--- src/rtl/controller_if.sv ---
// Control bundle between the multicycle RISC-V controller and its datapath.
// The halt flag exists only when ILLEGAL_HALT_EN is defined.
interface controller_if;
    logic [6:0] opcode;
    logic [2:0] f3;
    logic [6:0] f7;
    logic       zero;
    logic       sign;

    logic       pc_w;
    logic       oldpc_w;
    logic       IR_w;
    logic       memwrite;
    logic       regwrite;
    logic       adr_src;
    logic [2:0] imm_src;
    logic [2:0] ALUcontrol;
    logic [1:0] Alu_srcA;
    logic [1:0] Alu_srcB;
    logic [1:0] result_src;
`ifdef ILLEGAL_HALT_EN
    logic       halt;
`endif

    modport master (
        input  opcode, f3, f7, zero, sign,
        output pc_w, oldpc_w, IR_w, memwrite, regwrite, adr_src,
        output imm_src, ALUcontrol, Alu_srcA, Alu_srcB, result_src
`ifdef ILLEGAL_HALT_EN
        , output halt
`endif
    );

    modport slave (
        output opcode, f3, f7, zero, sign,
        input  pc_w, oldpc_w, IR_w, memwrite, regwrite, adr_src,
        input  imm_src, ALUcontrol, Alu_srcA, Alu_srcB, result_src
`ifdef ILLEGAL_HALT_EN
        , input halt
`endif
    );
endinterface

--- src/rtl/controller.sv ---
// Multicycle RISC-V control FSM. Define ILLEGAL_HALT_EN to trap unrecognised
// opcodes in a HALT state (with halt output) instead of refetching.
module controller (
    input  logic         clk,
    input  logic         rst,
    controller_if.master bus
);
    typedef enum logic [3:0] {
        FETCH, DECODE, MEMADR, MEMREAD, MEMWB, MEMWRITE, EXECR, EXECI,
        ALUWB, BRANCH, JAL, JALR, LINKWB, LUI
`ifdef ILLEGAL_HALT_EN
        , HALT
`endif
    } state_t;

    localparam logic [6:0] OP_LOAD  = 7'b0000011;
    localparam logic [6:0] OP_STORE = 7'b0100011;
    localparam logic [6:0] OP_R     = 7'b0110011;
    localparam logic [6:0] OP_I     = 7'b0010011;
    localparam logic [6:0] OP_B     = 7'b1100011;
    localparam logic [6:0] OP_JAL   = 7'b1101111;
    localparam logic [6:0] OP_JALR  = 7'b1100111;
    localparam logic [6:0] OP_LUI   = 7'b0110111;

    localparam logic [2:0] IMM_I = 3'b000, IMM_S = 3'b001, IMM_B = 3'b010,
                           IMM_J = 3'b011, IMM_U = 3'b100;
    localparam logic [2:0] ALU_ADD = 3'b000, ALU_SUB = 3'b001, ALU_AND = 3'b010,
                           ALU_OR  = 3'b011, ALU_SLT = 3'b100, ALU_XOR = 3'b101;
    localparam logic [1:0] SA_PC = 2'd0, SA_OLDPC = 2'd1, SA_A = 2'd2;
    localparam logic [1:0] SB_B = 2'd0, SB_IMM = 2'd1, SB_4 = 2'd2;
    localparam logic [1:0] RS_ALUREG = 2'd0, RS_MDR = 2'd1, RS_ALUOUT = 2'd2, RS_IMM = 2'd3;

    state_t     state, state_nx;
    logic       pc_w_c, oldpc_w_c, ir_w_c, memwrite_c, regwrite_c;
    logic       adr_src_c;
    logic [2:0] imm_src_c, alu_c;
    logic [1:0] srca_c, srcb_c, res_c;
    logic       unused_f7;

    assign unused_f7 = ^{bus.f7[6], bus.f7[4:0]};

    function automatic logic [2:0] alu_dec(input logic [2:0] f, input logic sub_sel);
        case (f)
            3'b000:  return sub_sel ? ALU_SUB : ALU_ADD;
            3'b111:  return ALU_AND;
            3'b110:  return ALU_OR;
            3'b010:  return ALU_SLT;
            3'b100:  return ALU_XOR;
            default: return ALU_ADD;
        endcase
    endfunction

    always_ff @(posedge clk or negedge rst) begin
        if (!rst) state <= FETCH;
        else      state <= state_nx;
    end

    always_comb begin
        state_nx   = FETCH;
        pc_w_c     = 1'b0;
        oldpc_w_c  = 1'b0;
        ir_w_c     = 1'b0;
        memwrite_c = 1'b0;
        regwrite_c = 1'b0;
        adr_src_c  = 1'b0;
        imm_src_c  = IMM_I;
        alu_c      = ALU_ADD;
        srca_c     = SA_PC;
        srcb_c     = SB_B;
        res_c      = RS_ALUREG;
        case (state)
            FETCH: begin
                ir_w_c    = 1'b1;
                oldpc_w_c = 1'b1;
                srcb_c    = SB_4;
                res_c     = RS_ALUOUT;
                pc_w_c    = 1'b1;
                state_nx  = DECODE;
            end
            DECODE: begin
                srca_c = SA_OLDPC;
                srcb_c = SB_IMM;
                case (bus.opcode)
                    OP_LOAD:  state_nx = MEMADR;
                    OP_STORE: begin imm_src_c = IMM_S; state_nx = MEMADR; end
                    OP_R:     state_nx = EXECR;
                    OP_I:     state_nx = EXECI;
                    OP_B:     begin imm_src_c = IMM_B; state_nx = BRANCH; end
                    OP_JAL:   begin imm_src_c = IMM_J; state_nx = JAL; end
                    OP_JALR:  state_nx = JALR;
                    OP_LUI:   begin imm_src_c = IMM_U; state_nx = LUI; end
`ifdef ILLEGAL_HALT_EN
                    default:  state_nx = HALT;
`else
                    default:  state_nx = FETCH;
`endif
                endcase
            end
            MEMADR: begin
                srca_c    = SA_A;
                srcb_c    = SB_IMM;
                imm_src_c = (bus.opcode == OP_LOAD) ? IMM_I : IMM_S;
                state_nx  = (bus.opcode == OP_LOAD) ? MEMREAD : MEMWRITE;
            end
            MEMREAD: begin
                adr_src_c = 1'b1;
                state_nx  = MEMWB;
            end
            MEMWB: begin
                res_c      = RS_MDR;
                regwrite_c = 1'b1;
            end
            MEMWRITE: begin
                adr_src_c  = 1'b1;
                memwrite_c = 1'b1;
            end
            EXECR: begin
                srca_c   = SA_A;
                alu_c    = alu_dec(bus.f3, bus.f7[5]);
                state_nx = ALUWB;
            end
            EXECI: begin
                srca_c   = SA_A;
                srcb_c   = SB_IMM;
                alu_c    = alu_dec(bus.f3, 1'b0);
                state_nx = ALUWB;
            end
            ALUWB: regwrite_c = 1'b1;
            BRANCH: begin
                srca_c = SA_A;
                alu_c  = ALU_SUB;
                case (bus.f3)
                    3'b000:  pc_w_c = bus.zero;
                    3'b001:  pc_w_c = !bus.zero;
                    3'b100:  pc_w_c = bus.sign;
                    3'b101:  pc_w_c = !bus.sign;
                    default: pc_w_c = 1'b0;
                endcase
            end
            JAL: begin
                pc_w_c   = 1'b1;
                state_nx = LINKWB;
            end
            JALR: begin
                srca_c   = SA_A;
                srcb_c   = SB_IMM;
                res_c    = RS_ALUOUT;
                pc_w_c   = 1'b1;
                state_nx = LINKWB;
            end
            LINKWB: begin
                srca_c     = SA_OLDPC;
                srcb_c     = SB_4;
                res_c      = RS_ALUOUT;
                regwrite_c = 1'b1;
            end
            LUI: begin
                imm_src_c  = IMM_U;
                res_c      = RS_IMM;
                regwrite_c = 1'b1;
            end
`ifdef ILLEGAL_HALT_EN
            HALT: state_nx = HALT;
`endif
            default: state_nx = FETCH;
        endcase
    end

    // Reset forces FETCH asynchronously; its write enables are masked until release.
    assign bus.pc_w       = pc_w_c & rst;
    assign bus.oldpc_w    = oldpc_w_c & rst;
    assign bus.IR_w       = ir_w_c & rst;
    assign bus.memwrite   = memwrite_c & rst;
    assign bus.regwrite   = regwrite_c & rst;
    assign bus.adr_src    = adr_src_c;
    assign bus.imm_src    = imm_src_c;
    assign bus.ALUcontrol = alu_c;
    assign bus.Alu_srcA   = srca_c;
    assign bus.Alu_srcB   = srcb_c;
    assign bus.result_src = res_c;
`ifdef ILLEGAL_HALT_EN
    assign bus.halt       = (state == HALT);
`endif
endmodule

--- src/flat_wrapper.sv ---
// flat-port wrapper written by rule: the top's interface ports become plain ports
module controller_flat 
  (clk, rst, bus_opcode, bus_f3, bus_f7, bus_zero, bus_sign, bus_pc_w, bus_oldpc_w, bus_IR_w, bus_memwrite, bus_regwrite, bus_adr_src, bus_imm_src, bus_ALUcontrol, bus_Alu_srcA, bus_Alu_srcB, bus_result_src);
  controller_if bus_i ();
  input  logic clk;
  input  logic rst;
  input wire logic [$bits(bus_i.opcode)-1:0] bus_opcode;
  input wire logic [$bits(bus_i.f3)-1:0] bus_f3;
  input wire logic [$bits(bus_i.f7)-1:0] bus_f7;
  input wire logic [$bits(bus_i.zero)-1:0] bus_zero;
  input wire logic [$bits(bus_i.sign)-1:0] bus_sign;
  output wire logic [$bits(bus_i.pc_w)-1:0] bus_pc_w;
  output wire logic [$bits(bus_i.oldpc_w)-1:0] bus_oldpc_w;
  output wire logic [$bits(bus_i.IR_w)-1:0] bus_IR_w;
  output wire logic [$bits(bus_i.memwrite)-1:0] bus_memwrite;
  output wire logic [$bits(bus_i.regwrite)-1:0] bus_regwrite;
  output wire logic [$bits(bus_i.adr_src)-1:0] bus_adr_src;
  output wire logic [$bits(bus_i.imm_src)-1:0] bus_imm_src;
  output wire logic [$bits(bus_i.ALUcontrol)-1:0] bus_ALUcontrol;
  output wire logic [$bits(bus_i.Alu_srcA)-1:0] bus_Alu_srcA;
  output wire logic [$bits(bus_i.Alu_srcB)-1:0] bus_Alu_srcB;
  output wire logic [$bits(bus_i.result_src)-1:0] bus_result_src;
  assign bus_i.opcode = bus_opcode;
  assign bus_i.f3 = bus_f3;
  assign bus_i.f7 = bus_f7;
  assign bus_i.zero = bus_zero;
  assign bus_i.sign = bus_sign;
  assign bus_pc_w = bus_i.pc_w;
  assign bus_oldpc_w = bus_i.oldpc_w;
  assign bus_IR_w = bus_i.IR_w;
  assign bus_memwrite = bus_i.memwrite;
  assign bus_regwrite = bus_i.regwrite;
  assign bus_adr_src = bus_i.adr_src;
  assign bus_imm_src = bus_i.imm_src;
  assign bus_ALUcontrol = bus_i.ALUcontrol;
  assign bus_Alu_srcA = bus_i.Alu_srcA;
  assign bus_Alu_srcB = bus_i.Alu_srcB;
  assign bus_result_src = bus_i.result_src;
  controller u_core (.clk(clk), .rst(rst), .bus(bus_i));
endmodule
--- config.mk ---
export PLATFORM = ihp-sg13g2
export DESIGN_NAME = controller_flat
export DESIGN_NICKNAME = d
export VERILOG_FILES = /design/src/rtl/controller_if.sv /design/src/rtl/controller.sv /design/src/flat_wrapper.sv
export SDC_FILE = /design/constraint.sdc
export NUM_CORES = 1
export LEC_CHECK = 0
export ABC_CLOCK_PERIOD_IN_PS = 1750
export BUFFER_PORTS_ARGS = -buffer_cell sg13g2_buf_2
export CORE_AREA = 20 20 83 86
export DETAILED_ROUTE_END_ITERATION = 8
export DIE_AREA = 0 0 103 106
export GPL_ROUTABILITY_DRIVEN = 0
export PLACE_DENSITY = 0.64
export SYNTH_ARGS = -nofsm -noshare
export SYNTH_HDL_FRONTEND = slang
export SYNTH_SLANG_ARGS = --single-unit
export TNS_END_PERCENT = 1
--- constraint.sdc ---
create_clock -name clk -period 1.75 [get_ports clk]
set_input_delay 0.2625 -clock clk [delete_from_list [all_inputs] [get_ports clk]]
set_output_delay 0.2625 -clock clk [all_outputs]
set_load 0.01 [all_outputs]
--- ihp-sg13g2_excerpts/config.mk ---
# From ihp-sg13g2/config.mk (excerpt)
# A value set with ?= is a default, which the design's own settings replace.
export DONT_USE_CELLS += \
sg13g2_lgcp_1 \
sg13g2_sighold \
sg13g2_slgcp_1 \
sg13g2_dfrbp_2
export IO_PLACER_V ?= Metal2
export IO_PLACER_H ?= Metal3
export MIN_ROUTING_LAYER    ?= Metal2
export MAX_ROUTING_LAYER    ?= Metal5
--- ihp-sg13g2_excerpts/tech.lef ---
# From ihp-sg13g2/lef/sg13g2_tech.lef (excerpt)
LAYER Metal1
  TYPE ROUTING ;
  DIRECTION HORIZONTAL ;
  PITCH 0.42 ;
  WIDTH 0.16 ;
END Metal1
LAYER Metal2
  TYPE ROUTING ;
  DIRECTION VERTICAL ;
  PITCH 0.48 ;
  WIDTH 0.20 ;
END Metal2
LAYER Metal3
  TYPE ROUTING ;
  DIRECTION HORIZONTAL ;
  PITCH 0.42 ;
  WIDTH 0.20 ;
END Metal3
LAYER Metal4
  TYPE ROUTING ;
  DIRECTION VERTICAL ;
  PITCH 0.48 ;
  WIDTH 0.20 ;
END Metal4
LAYER Metal5
  TYPE ROUTING ;
  DIRECTION HORIZONTAL ;
  PITCH 0.42 ;
  WIDTH 0.20 ;
END Metal5
# From ihp-sg13g2/lef/sg13g2_stdcell.lef (excerpt)
SITE CoreSite
  CLASS CORE ;
  SIZE 0.48 BY 3.78 ;
END CoreSite
--- ihp-sg13g2_excerpts/setRC.tcl ---
# From ihp-sg13g2/setRC.tcl (excerpt)
# Resistance in kohm and capacitance in pF, per um of wire. Final timing uses extracted values instead.
set_layer_rc -layer Metal2 -resistance 2.53519E-03 -capacitance 1.69121E-04
set_layer_rc -layer Metal3 -resistance 1.54329E-03 -capacitance 1.82832E-04
set_layer_rc -layer Metal4 -resistance 6.31424E-04 -capacitance 1.66454E-04
set_layer_rc -layer Metal5 -resistance 6.84051E-04 -capacitance 8.57431E-05
set_wire_rc -signal -resistance 2.07259E-03 -capacitance 1.73072E-04
set_wire_rc -clock -resistance 2.48603E-03 -capacitance 1.44812E-04
--- ihp-sg13g2_excerpts/cells.lib ---
/* Parts of the Liberty data used for synthesis and timing (excerpt, values as in the source). It
   holds, for a selection of cell families, the type with the most total area after synthesis of run
   1. It also covers part of the worst setup path after synthesis of run 1. Delay tables are given
   for some arcs of that path, cut to the rows and columns near its slews and loads. The other
   tables are samples, cut to their first index points. Everything else is left out. */
/* ihp-sg13g2/lib/sg13g2_stdcell_typ_1p20V_25C.lib */
library (sg13g2_stdcell_typ_1p20V_25C) {
  delay_model : table_lookup;
  capacitive_load_unit (1,pf);
  leakage_power_unit : "1pW";
  time_unit : "1ns";
  voltage_unit : "1V";
  nom_temperature : 25;
  nom_voltage : 1.2;
  operating_conditions (sg13g2_stdcell_typ_1p20V_25C) {
    process : 1;
    temperature : 25;
    voltage : 1.2;
  }
  power_lut_template (POWER_7x7ds1) {
    variable_1 : input_transition_time;
    variable_2 : total_output_net_capacitance;
  }
  lu_table_template (TIMING_DELAY_7x7ds1) {
    variable_1 : input_net_transition;
    variable_2 : total_output_net_capacitance;
  }
  power_lut_template (passive_POWER_7x1ds1) {
    variable_1 : input_transition_time;
  }
  cell (sg13g2_a21oi_1) {
    area : 9.072;
    cell_leakage_power : 114.477;
    pin (Y) {
      direction : "output";
      function : "!((A1*A2)+B1)";
    }
    pin (A1) {
      direction : "input";
      capacitance : 0.00301392;
    }
    pin (A2) {
      direction : "input";
      capacitance : 0.00304949;
    }
    pin (B1) {
      direction : "input";
      capacitance : 0.00287829;
    }
  }
  cell (sg13g2_dfrbpq_1) {
    area : 48.9888;
    cell_leakage_power : 510.516;
    pin (Q) {
      direction : "output";
      function : "IQ";
    }
    pin (CLK) {
      direction : "input";
      capacitance : 0.00276968;
      internal_power () {
        rise_power (passive_POWER_7x1ds1) {
          index_1 ("0.0186, 0.0966, 0.174");
          values ( \
            "0.0110468, 0.0106605, 0.0106869" \
          );
        }
      }
    }
    pin (D) {
      direction : "input";
      capacitance : 0.00141962;
    }
    pin (RESET_B) {
      direction : "input";
      capacitance : 0.00508666;
    }
    ff (IQ,IQN) {
      clear : "RESET_B'";
      clocked_on : "CLK";
      next_state : "D";
    }
  }
  cell (sg13g2_nand3_1) {
    area : 9.072;
    pin (Y) {
      direction : "output";
      function : "!(A*B*C)";
      timing () {
        related_pin : "A";
        timing_sense : negative_unate;
        timing_type : combinational;
        cell_fall (TIMING_DELAY_7x7ds1) {
          index_1 ("0.0186, 0.0966, 0.174");
          index_2 ("0.001, 0.0234");
          values ( \
            "0.0439296, 0.180243", \
            "0.0694206, 0.217081", \
            "0.0856332, 0.252329" \
          );
        }
      }
    }
    pin (A) {
      direction : "input";
      capacitance : 0.00287977;
    }
    pin (B) {
      direction : "input";
      capacitance : 0.00300949;
    }
    pin (C) {
      direction : "input";
      capacitance : 0.00297917;
    }
  }
  cell (sg13g2_nand3b_1) {
    area : 12.7008;
    pin (Y) {
      direction : "output";
      function : "!(!A_N*B*C)";
      timing () {
        related_pin : "A_N";
        timing_sense : positive_unate;
        timing_type : combinational;
        cell_rise (TIMING_DELAY_7x7ds1) {
          index_1 ("0.0966, 0.174, 0.3294");
          index_2 ("0.001, 0.0234");
          values ( \
            "0.088347, 0.153572", \
            "0.109583, 0.17525", \
            "0.139806, 0.207043" \
          );
        }
        cell_fall (TIMING_DELAY_7x7ds1) {
          index_1 ("0.0186, 0.0966, 0.174");
          index_2 ("0.001, 0.0234");
          values ( \
            "0.0761481, 0.214057", \
            "0.107709, 0.245637", \
            "0.127132, 0.265134" \
          );
        }
      }
    }
    pin (A_N) {
      direction : "input";
      capacitance : 0.00222256;
    }
    pin (B) {
      direction : "input";
      capacitance : 0.00297309;
    }
    pin (C) {
      direction : "input";
      capacitance : 0.00298984;
    }
  }
  cell (sg13g2_nor2_1) {
    area : 7.2576;
    cell_leakage_power : 82.9235;
    pin (Y) {
      direction : "output";
      function : "!(A+B)";
      internal_power () {
        related_pin : "B";
        rise_power (POWER_7x7ds1) {
          index_1 ("0.0186, 0.0966");
          index_2 ("0.001, 0.0234, 0.039");
          values ( \
            "0.00214703, 0.00254861, 0.00255102", \
            "0.00206685, 0.00230515, 0.00233929" \
          );
        }
      }
    }
    pin (A) {
      direction : "input";
      capacitance : 0.00304068;
    }
    pin (B) {
      direction : "input";
      capacitance : 0.00291906;
    }
  }
  cell (sg13g2_nor4_1) {
    area : 10.8864;
    pin (Y) {
      direction : "output";
      function : "!(A+B+C+D)";
      timing () {
        related_pin : "C";
        timing_sense : negative_unate;
        timing_type : combinational;
        cell_rise (TIMING_DELAY_7x7ds1) {
          index_1 ("0.0966, 0.174");
          index_2 ("0.001, 0.0234, 0.039");
          values ( \
            "0.121566, 0.390387, 0.574334", \
            "0.138547, 0.414868, 0.598958" \
          );
        }
      }
    }
    pin (A) {
      direction : "input";
      capacitance : 0.00298675;
    }
    pin (B) {
      direction : "input";
      capacitance : 0.003003;
    }
    pin (C) {
      direction : "input";
      capacitance : 0.00297233;
    }
    pin (D) {
      direction : "input";
      capacitance : 0.00283259;
    }
  }
  cell (sg13g2_o21ai_1) {
    area : 9.072;
    cell_leakage_power : 126.64;
    pin (Y) {
      direction : "output";
      function : "!((A1+A2)*B1)";
    }
    pin (A1) {
      direction : "input";
      capacitance : 0.00337155;
    }
    pin (A2) {
      direction : "input";
      capacitance : 0.0033406;
    }
    pin (B1) {
      direction : "input";
      capacitance : 0.00320963;
    }
  }
}
# [Cells and area after synthesis of run 1, for the excerpt's cell types]
[synth_cell_usage] cell_type="dfrbpq_1" n=4 area_um2=196.0
[synth_cell_usage] cell_type="nor2_1" n=13 area_um2=94.3
[synth_cell_usage] cell_type="o21ai_1" n=9 area_um2=81.6
[synth_cell_usage] cell_type="a21oi_1" n=8 area_um2=72.6
[synth_cell_usage] cell_type="nand3_1" n=7 area_um2=63.5
[synth_cell_usage] cell_type="nand3b_1" n=5 area_um2=63.5
[synth_cell_usage] cell_type="nor4_1" n=3 area_um2=32.7
[synth_cell_usage] cell_type="types not in the excerpt (20)" n=55 area_um2=540.7
[synth_cell_usage] cell_type="total" n=104 area_um2=1144.8

# [Slew, load and delay along the worst setup path after synthesis of run 1]
# Ideal clock, no wire load.
[synth_path_start] path_kind="input -> output" port_arrival_ns=0.2625
[synth_arcs] cell_type="nand3b_1" arc="A_N -> Y" edge_in_out="fall -> fall" input_transition_ns=0.0000 load_cap_pF=0.0177 cell_delay_ns=0.1712
[synth_arcs] cell_type="nor4_1" arc="C -> Y" edge_in_out="fall -> rise" input_transition_ns=0.1690 load_cap_pF=0.0047 cell_delay_ns=0.1832
[synth_arcs] cell_type="nand3b_1" arc="A_N -> Y" edge_in_out="rise -> rise" input_transition_ns=0.1543 load_cap_pF=0.0029 cell_delay_ns=0.1098
[synth_arcs] cell_type="nand3_1" arc="A -> Y" edge_in_out="rise -> fall" input_transition_ns=0.0413 load_cap_pF=0.0100 cell_delay_ns=0.1075
[synth_capture] arrival_ns=0.8341 t_required_ns=1.4875 slack_ns=0.6534

==> metrics.yaml, run 1 <==
min_period_ns: 1.428
start_kind: "flop"
antenna_cells_inserted: 0
finalSetupTns_ns: 0
cts-buffers-inserted: 3
pwr-share-clk_pct: 11.7
synth-warning-count: 1
start_util_pct: 30.34
largestRegisters: "u_core.state (4)"
ios: 39
sw_frac_of_total_pct: 39.54
worstReg2RegStart: "u_core.state[1]$_DFF_PN0_"
required_ns: 1.49
drv_fanout: 0
detail_route.wirelength_um: 3286
hold_viol: 0
worst-setup-path-type: "flop to output port"
ir_worst_vdd_mv: 3.875
whs_ns: 0.3545
static-leakage-power_nw: 147.3
pwr-share-comb_pct: 55.7
cts.root.buffer_cell: "buf_2"
core_region_area_sq_mm: 0.003774
postCtsSetupRepairBufs: 0
post_synth_inst_count: 104
cap_viol_max_count: 0
detailed_place.area_sq_mm: 0.001410
post_layout_nonfiller_instances: 138
design.die.area_sq_mm: 0.01092
cts_sinks: 4
syn_area_sq_mm: 0.001145
cts.reportedPaths.clkPinSlew_ns: 0.03
fp.dieH_um: 106
well_tap_count: 0
reg2reg_slack_ns: 0.63
detailedRoute.firstIterationViolations: 78
metal3WireLength_um: 1352
synthDistinctLibCells: 27
final_nets: 161
end_kind: "output port"
p_per_area_mw_per_mm2: 338.4
place_hpwl_um: 2746
grt_start_max_net_pins: 9
dp_slack_ns: 0.4039
power.switching_uw: 192.3
layout.core_utilization_pct: 38.08
grt_pass1_wl_um: 5428
ctsHtreeMaxLevel: 1
ctsHoldBuffers: 0
slew_headroom_pct: 90.92
route.vias.total: 810
cts_resized: 0
route.detailed.vias_per_inst: 5.870
cts_tree: "done"
drc_errors: 0
layout_common_cells: "35 x buf_2, 13 x nor2_1, 9 x o21ai_1"
finalPower_uw: 486.3
number_of_global_route_vias_before_repair: 856
regMostFlops: "u_core.state"
final_design_area_no_fill_sq_mm: 0.001437
max_clock_freq_mhz: 700.2
post_route_cells_drive_above_1_share_pct: 26.09
critPathArrivalTime_ns: 1.17
seq_power_share_pct: 32.6
path_max_fanout: 8
syn-mean-instance-area_sq_um: 11.01
crit-reg2reg-capture: "u_core.state[1]$_DFF_PN0_"
syn-num-nets: 125
antenna_found_initial: 0
largest_register_ff_count: 4
layout-area-overhead-vs-synth_pct: 25.51
worst_skew_pair.late_latency_ns: 0.14
post-route-period-util_pct: 81.61
power.internal_uw: 293.9
synth_seq_area_share_pct: 17.12
worstHoldPathType: "input pin to async pin"
final_critical_path_setup_slack_ns: 0.3219
route.detailed.wl_per_inst_um: 23.81
wl_metal2_um: 1904
report.final.setup_viol: 0
rsz0062_at_grt: "false"
die_w_um: 103
floorplan.rows: 16
buffer_depth_of_the_longest_clock_path: 2
drt_pre_antenna_iters: 4
fin_worst_skew_ns: 0.004078
metal4WireLength_um: 24
numPlacedInstances: 135
grt.overflow.total: 0
mostFrequentLayoutCell: "buf_2"
timing.final.max_slew_violations: 0
actual_slew_at_the_worst_max_slew_pin_ns: 0.2276
run_status: "finished clean"
ys_seq_elements: 4
ff2ff_path_depth: 4
port_buffers: 32
track_usage_pct: 4.422
antenna_left: 0
[worst max path at each step]
stage | end | cells after the start | from | slack, ns
after global placement | bus_imm_src[0] | 6 | bus_opcode[3] | 0.42
final | bus_ALUcontrol[0] | 6 | u_core.state[3]$_DFF_PN0_ | 0.32
after CTS | bus_ALUcontrol[0] | 6 | u_core.state[3]$_DFF_PN0_ | 0.34
after global routing | bus_ALUcontrol[0] | 6 | u_core.state[3]$_DFF_PN0_ | 0.18
after floorplan | bus_imm_src[0] | 4 | bus_opcode[3] | 0.65
after detailed placement | bus_imm_src[0] | 6 | bus_opcode[3] | 0.40
[layer usage]
layer	part of all wire, %	global-route usage (%)	up-vias
Metal5	0.15	0	-
Metal4	0.73	0	2
Metal3	41	6.024	14
Metal2	58	12.69	367
Metal1	-	-	427
[critical path: stages, from the launching register on]
cell and delay, ns:
dfrbpq_1 0.27, buf_1 0.19, inv_1 0.12, nor2_1 0.19, nand2_1 0.10, o21ai_1 0.05
buf_2 0.11
[power by group through the flow]
| stage | clock [mW] | combinational, mW | sequential, mW |
|---|---|---|---|
| 3_5_place_dp | 0 | 0.271 | 0.159 |
| 6_report | 0.0569 | 0.271 | 0.158 |
| 3_3_place_gp | 0 | 0.263 | 0.158 |
| 4_1_cts | 0.0572 | 0.273 | 0.158 |
| 5_1_grt | 0.0619 | 0.300 | 0.161 |
| 2_1_floorplan | 0 | 0.192 | 0.150 |
[logic make-up (layout without fill, tap and decap cells)]
logic type | Yosys count | in the layout | synth area share [%]
xor gates and xnor gates | 5 | 5 | 6.339
and+or+nand+nor | 60 | 60 | 48.34
AOI/OAI and AO/OA | 21 | 21 | 17.91
DFF | 4 | 4 | 17.12
buffers and inverters | 13 | 47 | 8.717
muxes | 1 | 1 | 1.585
[cell usage after synthesis, drive strengths merged]
cell / number / area, sq um
a21o: 2 / 25.40
a21oi: 8 / 72.58
a221oi: 1 / 14.52
a22oi: 1 / 10.85
and2: 2 / 18.14
and3: 1 / 12.70
and4: 1 / 14.52
buf: 6 / 61.69
dfrbpq: 4 / 196.0
inv: 7 / 38.10
mux2: 1 / 18.14
nand2: 7 / 50.80
nand2b: 5 / 45.36
nand3: 7 / 63.50
nand3b: 5 / 63.50
nor2: 13 / 94.35
nor2b: 5 / 45.36
nor3: 6 / 61.69
nor4: 3 / 32.66
o21ai: 9 / 81.65
or2: 4 / 36.29
or4: 1 / 14.52
xnor2: 2 / 29.03
xor2: 3 / 43.55
[area by class of cell]
type / instances / area [sq um]
fillers: 273 / 2337
repair buffers: 37 / 326.6
clock buffers: 3 / 27.22
flip-flops and latches: 4 / 196.0
inverters: 7 / 38.10
multi-input cells: 87 / 849.1
(Power assumes the default switching activity.)
==> run 2, diff against run 1 <==
--- a/config.mk
+++ b/config.mk
@@ -5,13 +5,13 @@
 export SDC_FILE = /design/constraint.sdc
 export NUM_CORES = 1
 export LEC_CHECK = 0
-export ABC_CLOCK_PERIOD_IN_PS = 1750
+export ABC_CLOCK_PERIOD_IN_PS = 1250
 export BUFFER_PORTS_ARGS = -buffer_cell sg13g2_buf_2
 export CORE_AREA = 20 20 83 86
 export DETAILED_ROUTE_END_ITERATION = 8
 export DIE_AREA = 0 0 103 106
 export GPL_ROUTABILITY_DRIVEN = 0
-export PLACE_DENSITY = 0.64
+export PLACE_DENSITY = 0.66
 export SYNTH_ARGS = -nofsm -noshare
 export SYNTH_HDL_FRONTEND = slang
 export SYNTH_SLANG_ARGS = --single-unit
==> constraint.sdc (replaced) <==
create_clock -name clk -period 1.25 [get_ports clk]
set_input_delay 0.1875 -clock clk [delete_from_list [all_inputs] [get_ports clk]]
set_output_delay 0.1875 -clock clk [all_outputs]
set_load 0.01 [all_outputs]
==> run 2 against run 1 <==
Via count down 2.1%. First-iteration DRC count shrank 53%. Die area is the same. Largest cell class unchanged. Highest routed layer is now Metal4.
==> metrics.yaml, run 2 (synthesis results as in run 1) <==
run_status: "finished clean"
end_kind: "output port"
place_hpwl_um: 2627
mostFrequentLayoutCell: "buf_2"
worstReg2RegStart: "u_core.state[1]$_DFF_PN0_"
route.vias.total: 793
cts.reportedPaths.clkPinSlew_ns: 0.03
grt_pass1_wl_um: 5061
actual_slew_at_the_worst_max_slew_pin_ns: 0.1992
largest_register_ff_count: 4
worst_skew_pair.late_latency_ns: 0.14
whs_ns: 0.2823
buffer_depth_of_the_longest_clock_path: 2
critical_path.cell_chain: "buf_2 -> nand2b_1 -> a21oi_1 -> nor3_1 -> buf_2"
crit_path_max_incr_delay_ns: 0.27
crit_slowest_cell: "dfrbpq_1"
final_design_area_no_fill_sq_mm: 0.001462
p_per_area_mw_per_mm2: 470.9
number_of_global_route_vias_before_repair: 825
required_ns: 1.06
cts_sinks: 4
floorplan.rows: 16
track_usage_pct: 4.200
postCtsSetupRepairBufs: 0
route.detailed.wl_per_inst_um: 22.84
fin_worst_skew_ns: 0.0004989
antenna_found_initial: 0
die_w_um: 103
core_region_area_sq_mm: 0.003774
finalSetupTns_ns: 0
layout-area-overhead-vs-synth_pct: 27.73
ios: 39
regMostFlops: "u_core.state"
max_clock_freq_mhz: 862.9
crit_start: "u_core.state[2]$_DFF_PN0_"
cts.root.buffer_cell: "buf_2"
critPathMostFrequentCell: "buf_2"
start_util_pct: 30.34
post-route-period-util_pct: 92.71
well_tap_count: 0
layout_common_cells: "36 x buf_2, 11 x nor2_1, 9 x o21ai_1"
detail_route.wirelength_um: 3175
static-leakage-power_nw: 145.6
post_route_cells_drive_above_1_share_pct: 30.22
worst-setup-path-type: "flop to output port"
detailed_place.area_sq_mm: 0.001417
critPathArrivalTime_ns: 0.97
detailedRoute.firstIterationViolations: 37
cap_viol_max_count: 0
design.die.area_sq_mm: 0.01092
antenna_left: 0
ctsHtreeMaxLevel: 1
grt.overflow.total: 0
drt_pre_antenna_iters: 4
reg2reg_slack_ns: 0.36
antenna_cells_inserted: 0
slew_headroom_pct: 92.05
rsz0062_at_grt: "true"
final_nets: 162
setup.worst_path.end: "bus_regwrite"
port_buffers: 32
drc_errors: 0
route.detailed.vias_per_inst: 5.705
worstHoldPathType: "input pin to async pin"
grt_start_max_net_pins: 9
hold_viol: 0
start_kind: "flop"
min_period_ns: 1.159
drv_fanout: 0
timing.final.max_slew_violations: 0
ir_worst_vdd_mv: 1.686
report.final.setup_viol: 0
cts-buffers-inserted: 3
fp.dieH_um: 106
path_max_fanout: 8
crit-reg2reg-capture: "u_core.state[1]$_DFF_PN0_"
ff2ff_path_depth: 3
largestRegisters: "u_core.state (4)"
cts_tree: "done"
run 2: final cells by class:
class	count	area (sq um)
multi-input cells	87	863.7
inverters	7	38.10
fillers	273	2312
clock buffers	3	27.22
repair buffers	38	335.7
flip-flops and latches	4	197.8
run 2: power breakdown:
group | internal [mW] | switching (mW)
clock network | 0.0468 | 0.0337
logic | 0.172 | 0.206
registers | 0.204 | 0.0262
total | 0.423 | 0.266
run 2: repair_timing:
item,in CTS,in global routing
gates resized for setup,0,6
endpoints found under the setup margin,0,8
hold buffers,0,0
run 2: worst min path at each step:
stage	to	slack (ns)	depth (start not counted)
after floorplan	u_core.state[0]$_DFF_PN0_	0.28	0
after global placement	u_core.state[1]$_DFF_PN0_	0.42	1
after detailed placement	u_core.state[0]$_DFF_PN0_	0.43	1
after CTS	u_core.state[1]$_DFF_PN0_	0.28	1
after global routing	u_core.state[1]$_DFF_PN0_	0.28	1
final	u_core.state[1]$_DFF_PN0_	0.28	1
run 2: routing by layer:
| metal | global-route usage, % | up-vias | wire [um] |
|---|---|---|---|
| Metal1 | - | 427 | - |
| Metal2 | 10.80 | 354 | 1711 |
| Metal3 | 6.616 | 12 | 1432 |
| Metal4 | 0 | 0 | 32 |
| Metal5 | 0 | - | 0 |
run 2: per-stage QoR:
step	total power, mW	instances	setup slack, ns	util (%)
floorplan	0.4792	104	0.3034	-
global placement	0.5901	136	0.1186	37.55
detailed placement	0.5986	136	0.1251	37.55
CTS	0.6827	139	0.007524	38.27
global route	0.7455	139	-0.01554	38.75
finish	0.6886	139	0.09115	38.75
run 2: critical path: cells and delay by family, from the launching register on:
kind / cells / cell delay, ns
AOI/OAI and AO/OA: 1 / 0.08
buffers and inverters: 2 / 0.27
DFF: 1 / 0.27
and+or+nand+nor: 2 / 0.22
==> run 3, diff against run 2 <==
--- a/config.mk
+++ b/config.mk
@@ -5,13 +5,14 @@
 export SDC_FILE = /design/constraint.sdc
 export NUM_CORES = 1
 export LEC_CHECK = 0
-export ABC_CLOCK_PERIOD_IN_PS = 1250
+export ABC_CLOCK_PERIOD_IN_PS = 1450
 export BUFFER_PORTS_ARGS = -buffer_cell sg13g2_buf_2
 export CORE_AREA = 20 20 83 86
 export DETAILED_ROUTE_END_ITERATION = 8
 export DIE_AREA = 0 0 103 106
 export GPL_ROUTABILITY_DRIVEN = 0
-export PLACE_DENSITY = 0.66
+export PLACE_DENSITY = 0.64
+export REMOVE_ABC_BUFFERS = 1
 export SYNTH_ARGS = -nofsm -noshare
 export SYNTH_HDL_FRONTEND = slang
 export SYNTH_SLANG_ARGS = --single-unit
==> constraint.sdc (replaced) <==
create_clock -name clk -period 1.45 [get_ports clk]
set_input_delay 0.2175 -clock clk [delete_from_list [all_inputs] [get_ports clk]]
set_output_delay 0.2175 -clock clk [all_outputs]
set_load 0.01 [all_outputs]
==> run 3 against run 2 <==
Core utilization is 0.29 points lower. Clock power is 14% lower. Highest routed layer unchanged. Design area is 0.74% lower. Final cell count is 0.72% higher.
==> metrics.yaml, run 3 (synthesis results as in run 1) <==
reg2reg_slack_ns: 0.49
required_ns: 1.23
mostFrequentLayoutCell: "buf_2"
fp.dieH_um: 106
start_util_pct: 30.34
worst-setup-path-type: "flop to output port"
die_w_um: 103
cts_resized: 0
crit_path_max_incr_delay_ns: 0.24
cts-buffers-inserted: 3
well_tap_count: 0
worstHoldPathType: "input pin to async pin"
static-leakage-power_nw: 146.4
cp.depth: 6
regMostFlops: "u_core.state"
start_kind: "flop"
crit_start: "u_core.state[3]$_DFF_PN0_"
ctsHtreeMaxLevel: 1
drt_pre_antenna_iters: 4
layout.filler_cells: 271
grt_pass1_wl_um: 5263
fin_worst_skew_ns: 0.003946
antenna_cells_inserted: 0
ios: 39
core_region_area_sq_mm: 0.003774
port_buffers: 32
critical_path.cell_chain: "buf_1 -> or2_1 -> nor2_1 -> nand2_1 -> nor3_1 -> buf_2"
ctsHoldBuffers: 0
use_metal3_pct: 6.550
design.die.area_sq_mm: 0.01092
cts.reportedPaths.clkPinSlew_ns: 0.03
cap_viol_max_count: 0
sequential_area_sq_um: 196.0
detailedRoute.firstIterationViolations: 50
ff2ff_path_depth: 5
worst_skew_pair.late_latency_ns: 0.14
path_max_fanout: 8
antenna_found_initial: 0
min_period_ns: 1.284
final_nets: 163
postCtsSetupRepairBufs: 0
critical-path-top-delay-family: "simple AND/OR/NAND/NOR gates"
grt.overflow.total: 0
cts.root.buffer_cell: "buf_2"
detail_route.wirelength_um: 3218
number_of_global_route_vias_before_repair: 845
place_hpwl_um: 2760
multi_input_comb_area_sq_um: 849.1
setup.worst_path.end: "bus_imm_src[1]"
post_route_cells_drive_above_1_share_pct: 25.71
metal4_usage_pct: 0
buffer_depth_of_the_longest_clock_path: 2
critPathArrivalTime_ns: 1.07
p_per_area_mw_per_mm2: 404.1
rsz0062_at_grt: "false"
post-route-period-util_pct: 88.54
layout-area-overhead-vs-synth_pct: 26.78
ir_worst_vdd_mv: 1.889
slew_headroom_pct: 91.70
end_kind: "output port"
antenna_left: 0
max_clock_freq_mhz: 778.9
timing.final.max_slew_violations: 0
cts_sinks: 4
cts_tree: "done"
drv_fanout: 0
crit_slowest_cell: "dfrbpq_1"
run_status: "finished clean"
layout.core_utilization_pct: 38.46
layout_common_cells: "35 x buf_2, 13 x nor2_1, 9 x o21ai_1"
worstReg2RegStart: "u_core.state[3]$_DFF_PN0_"
route.detailed.wl_per_inst_um: 22.99
finalSetupTns_ns: 0
floorplan.rows: 16
drc_errors: 0
largest_register_ff_count: 4
grt_start_max_net_pins: 9
track_usage_pct: 4.316
grtUsagemetal2_pct: 11.45
grt_busiest_layer: "Metal2"
actual_slew_at_the_worst_max_slew_pin_ns: 0.2082
report.final.setup_viol: 0
crit-reg2reg-capture: "u_core.state[0]$_DFF_PN0_"
route.vias.total: 842
largestRegisters: "u_core.state (4)"
combined_buffer_and_inverter_count_along_the_critical_path: 2
route.detailed.vias_per_inst: 6.014
hold_viol: 0
run 3: cell count changes in the layout (fill, tap and decap cells not counted), moves of 2 or more:
cell / delta
buf_1: +2
nor2_1: +2
nor2_2: -2
nor2b_1: +2
nor2b_2: -2
run 3: power by group:
group	switching, mW	internal, mW	total (mW)
Combinational	0.185	0.142	0.327
Sequential	0.0174	0.173	0.191
Clock	0.0288	0.0404	0.0693
run 3: cell type report:
cell class	count	area share (%)
Inverter	7	2.625
Clock buffer	3	1.875
Multi-Input combinational cell	87	58.50
Sequential cell	4	13.50
Timing Repair Buffer	39	23.50
run 3: through the flow:
stage	power, mW	area (sq um)	setup WS, ns	hold WS (ns)	cells
after CTS	0.5912	1452	0.1635	0.3176	140
after global routing	0.6364	1452	0.05622	0.3116	140
final	0.5865	1452	0.1661	0.3196	140
after global placement	0.5129	1424	0.2162	0.3907	137
after floorplan	0.3776	1083	0.4416	0.3145	98
after detailed placement	0.5217	1424	0.1970	0.3943	137
run 3: worst min-delay path by stage:
stage	from	to	slack (ns)
final	rst	u_core.state[3]$_DFF_PN0_	0.32
after global routing	rst	u_core.state[2]$_DFF_PN0_	0.31
after floorplan	rst	u_core.state[0]$_DFF_PN0_	0.31
after CTS	rst	u_core.state[2]$_DFF_PN0_	0.32
after detailed placement	u_core.state[2]$_DFF_PN0_	u_core.state[1]$_DFF_PN0_	0.39
after global placement	u_core.state[2]$_DFF_PN0_	u_core.state[1]$_DFF_PN0_	0.39
run 3: metal layers:
metal | routed length (um) | share of wire, % | vias to the layer above
Metal3 | 1489 | 46 | 21
Metal2 | 1625 | 50 | 388
Metal1 | - | - | 433
Metal4 | 103 | 3.2 | 0
Metal5 | 0 | 0 | -
run 3: worst register-to-register path, stage by stage, from the launching register on:
cell	delay, ns
dfrbpq_1	0.24
buf_1	0.12
or2_1	0.14
nor2_1	0.12
nand3_1	0.14
o21ai_1	0.06
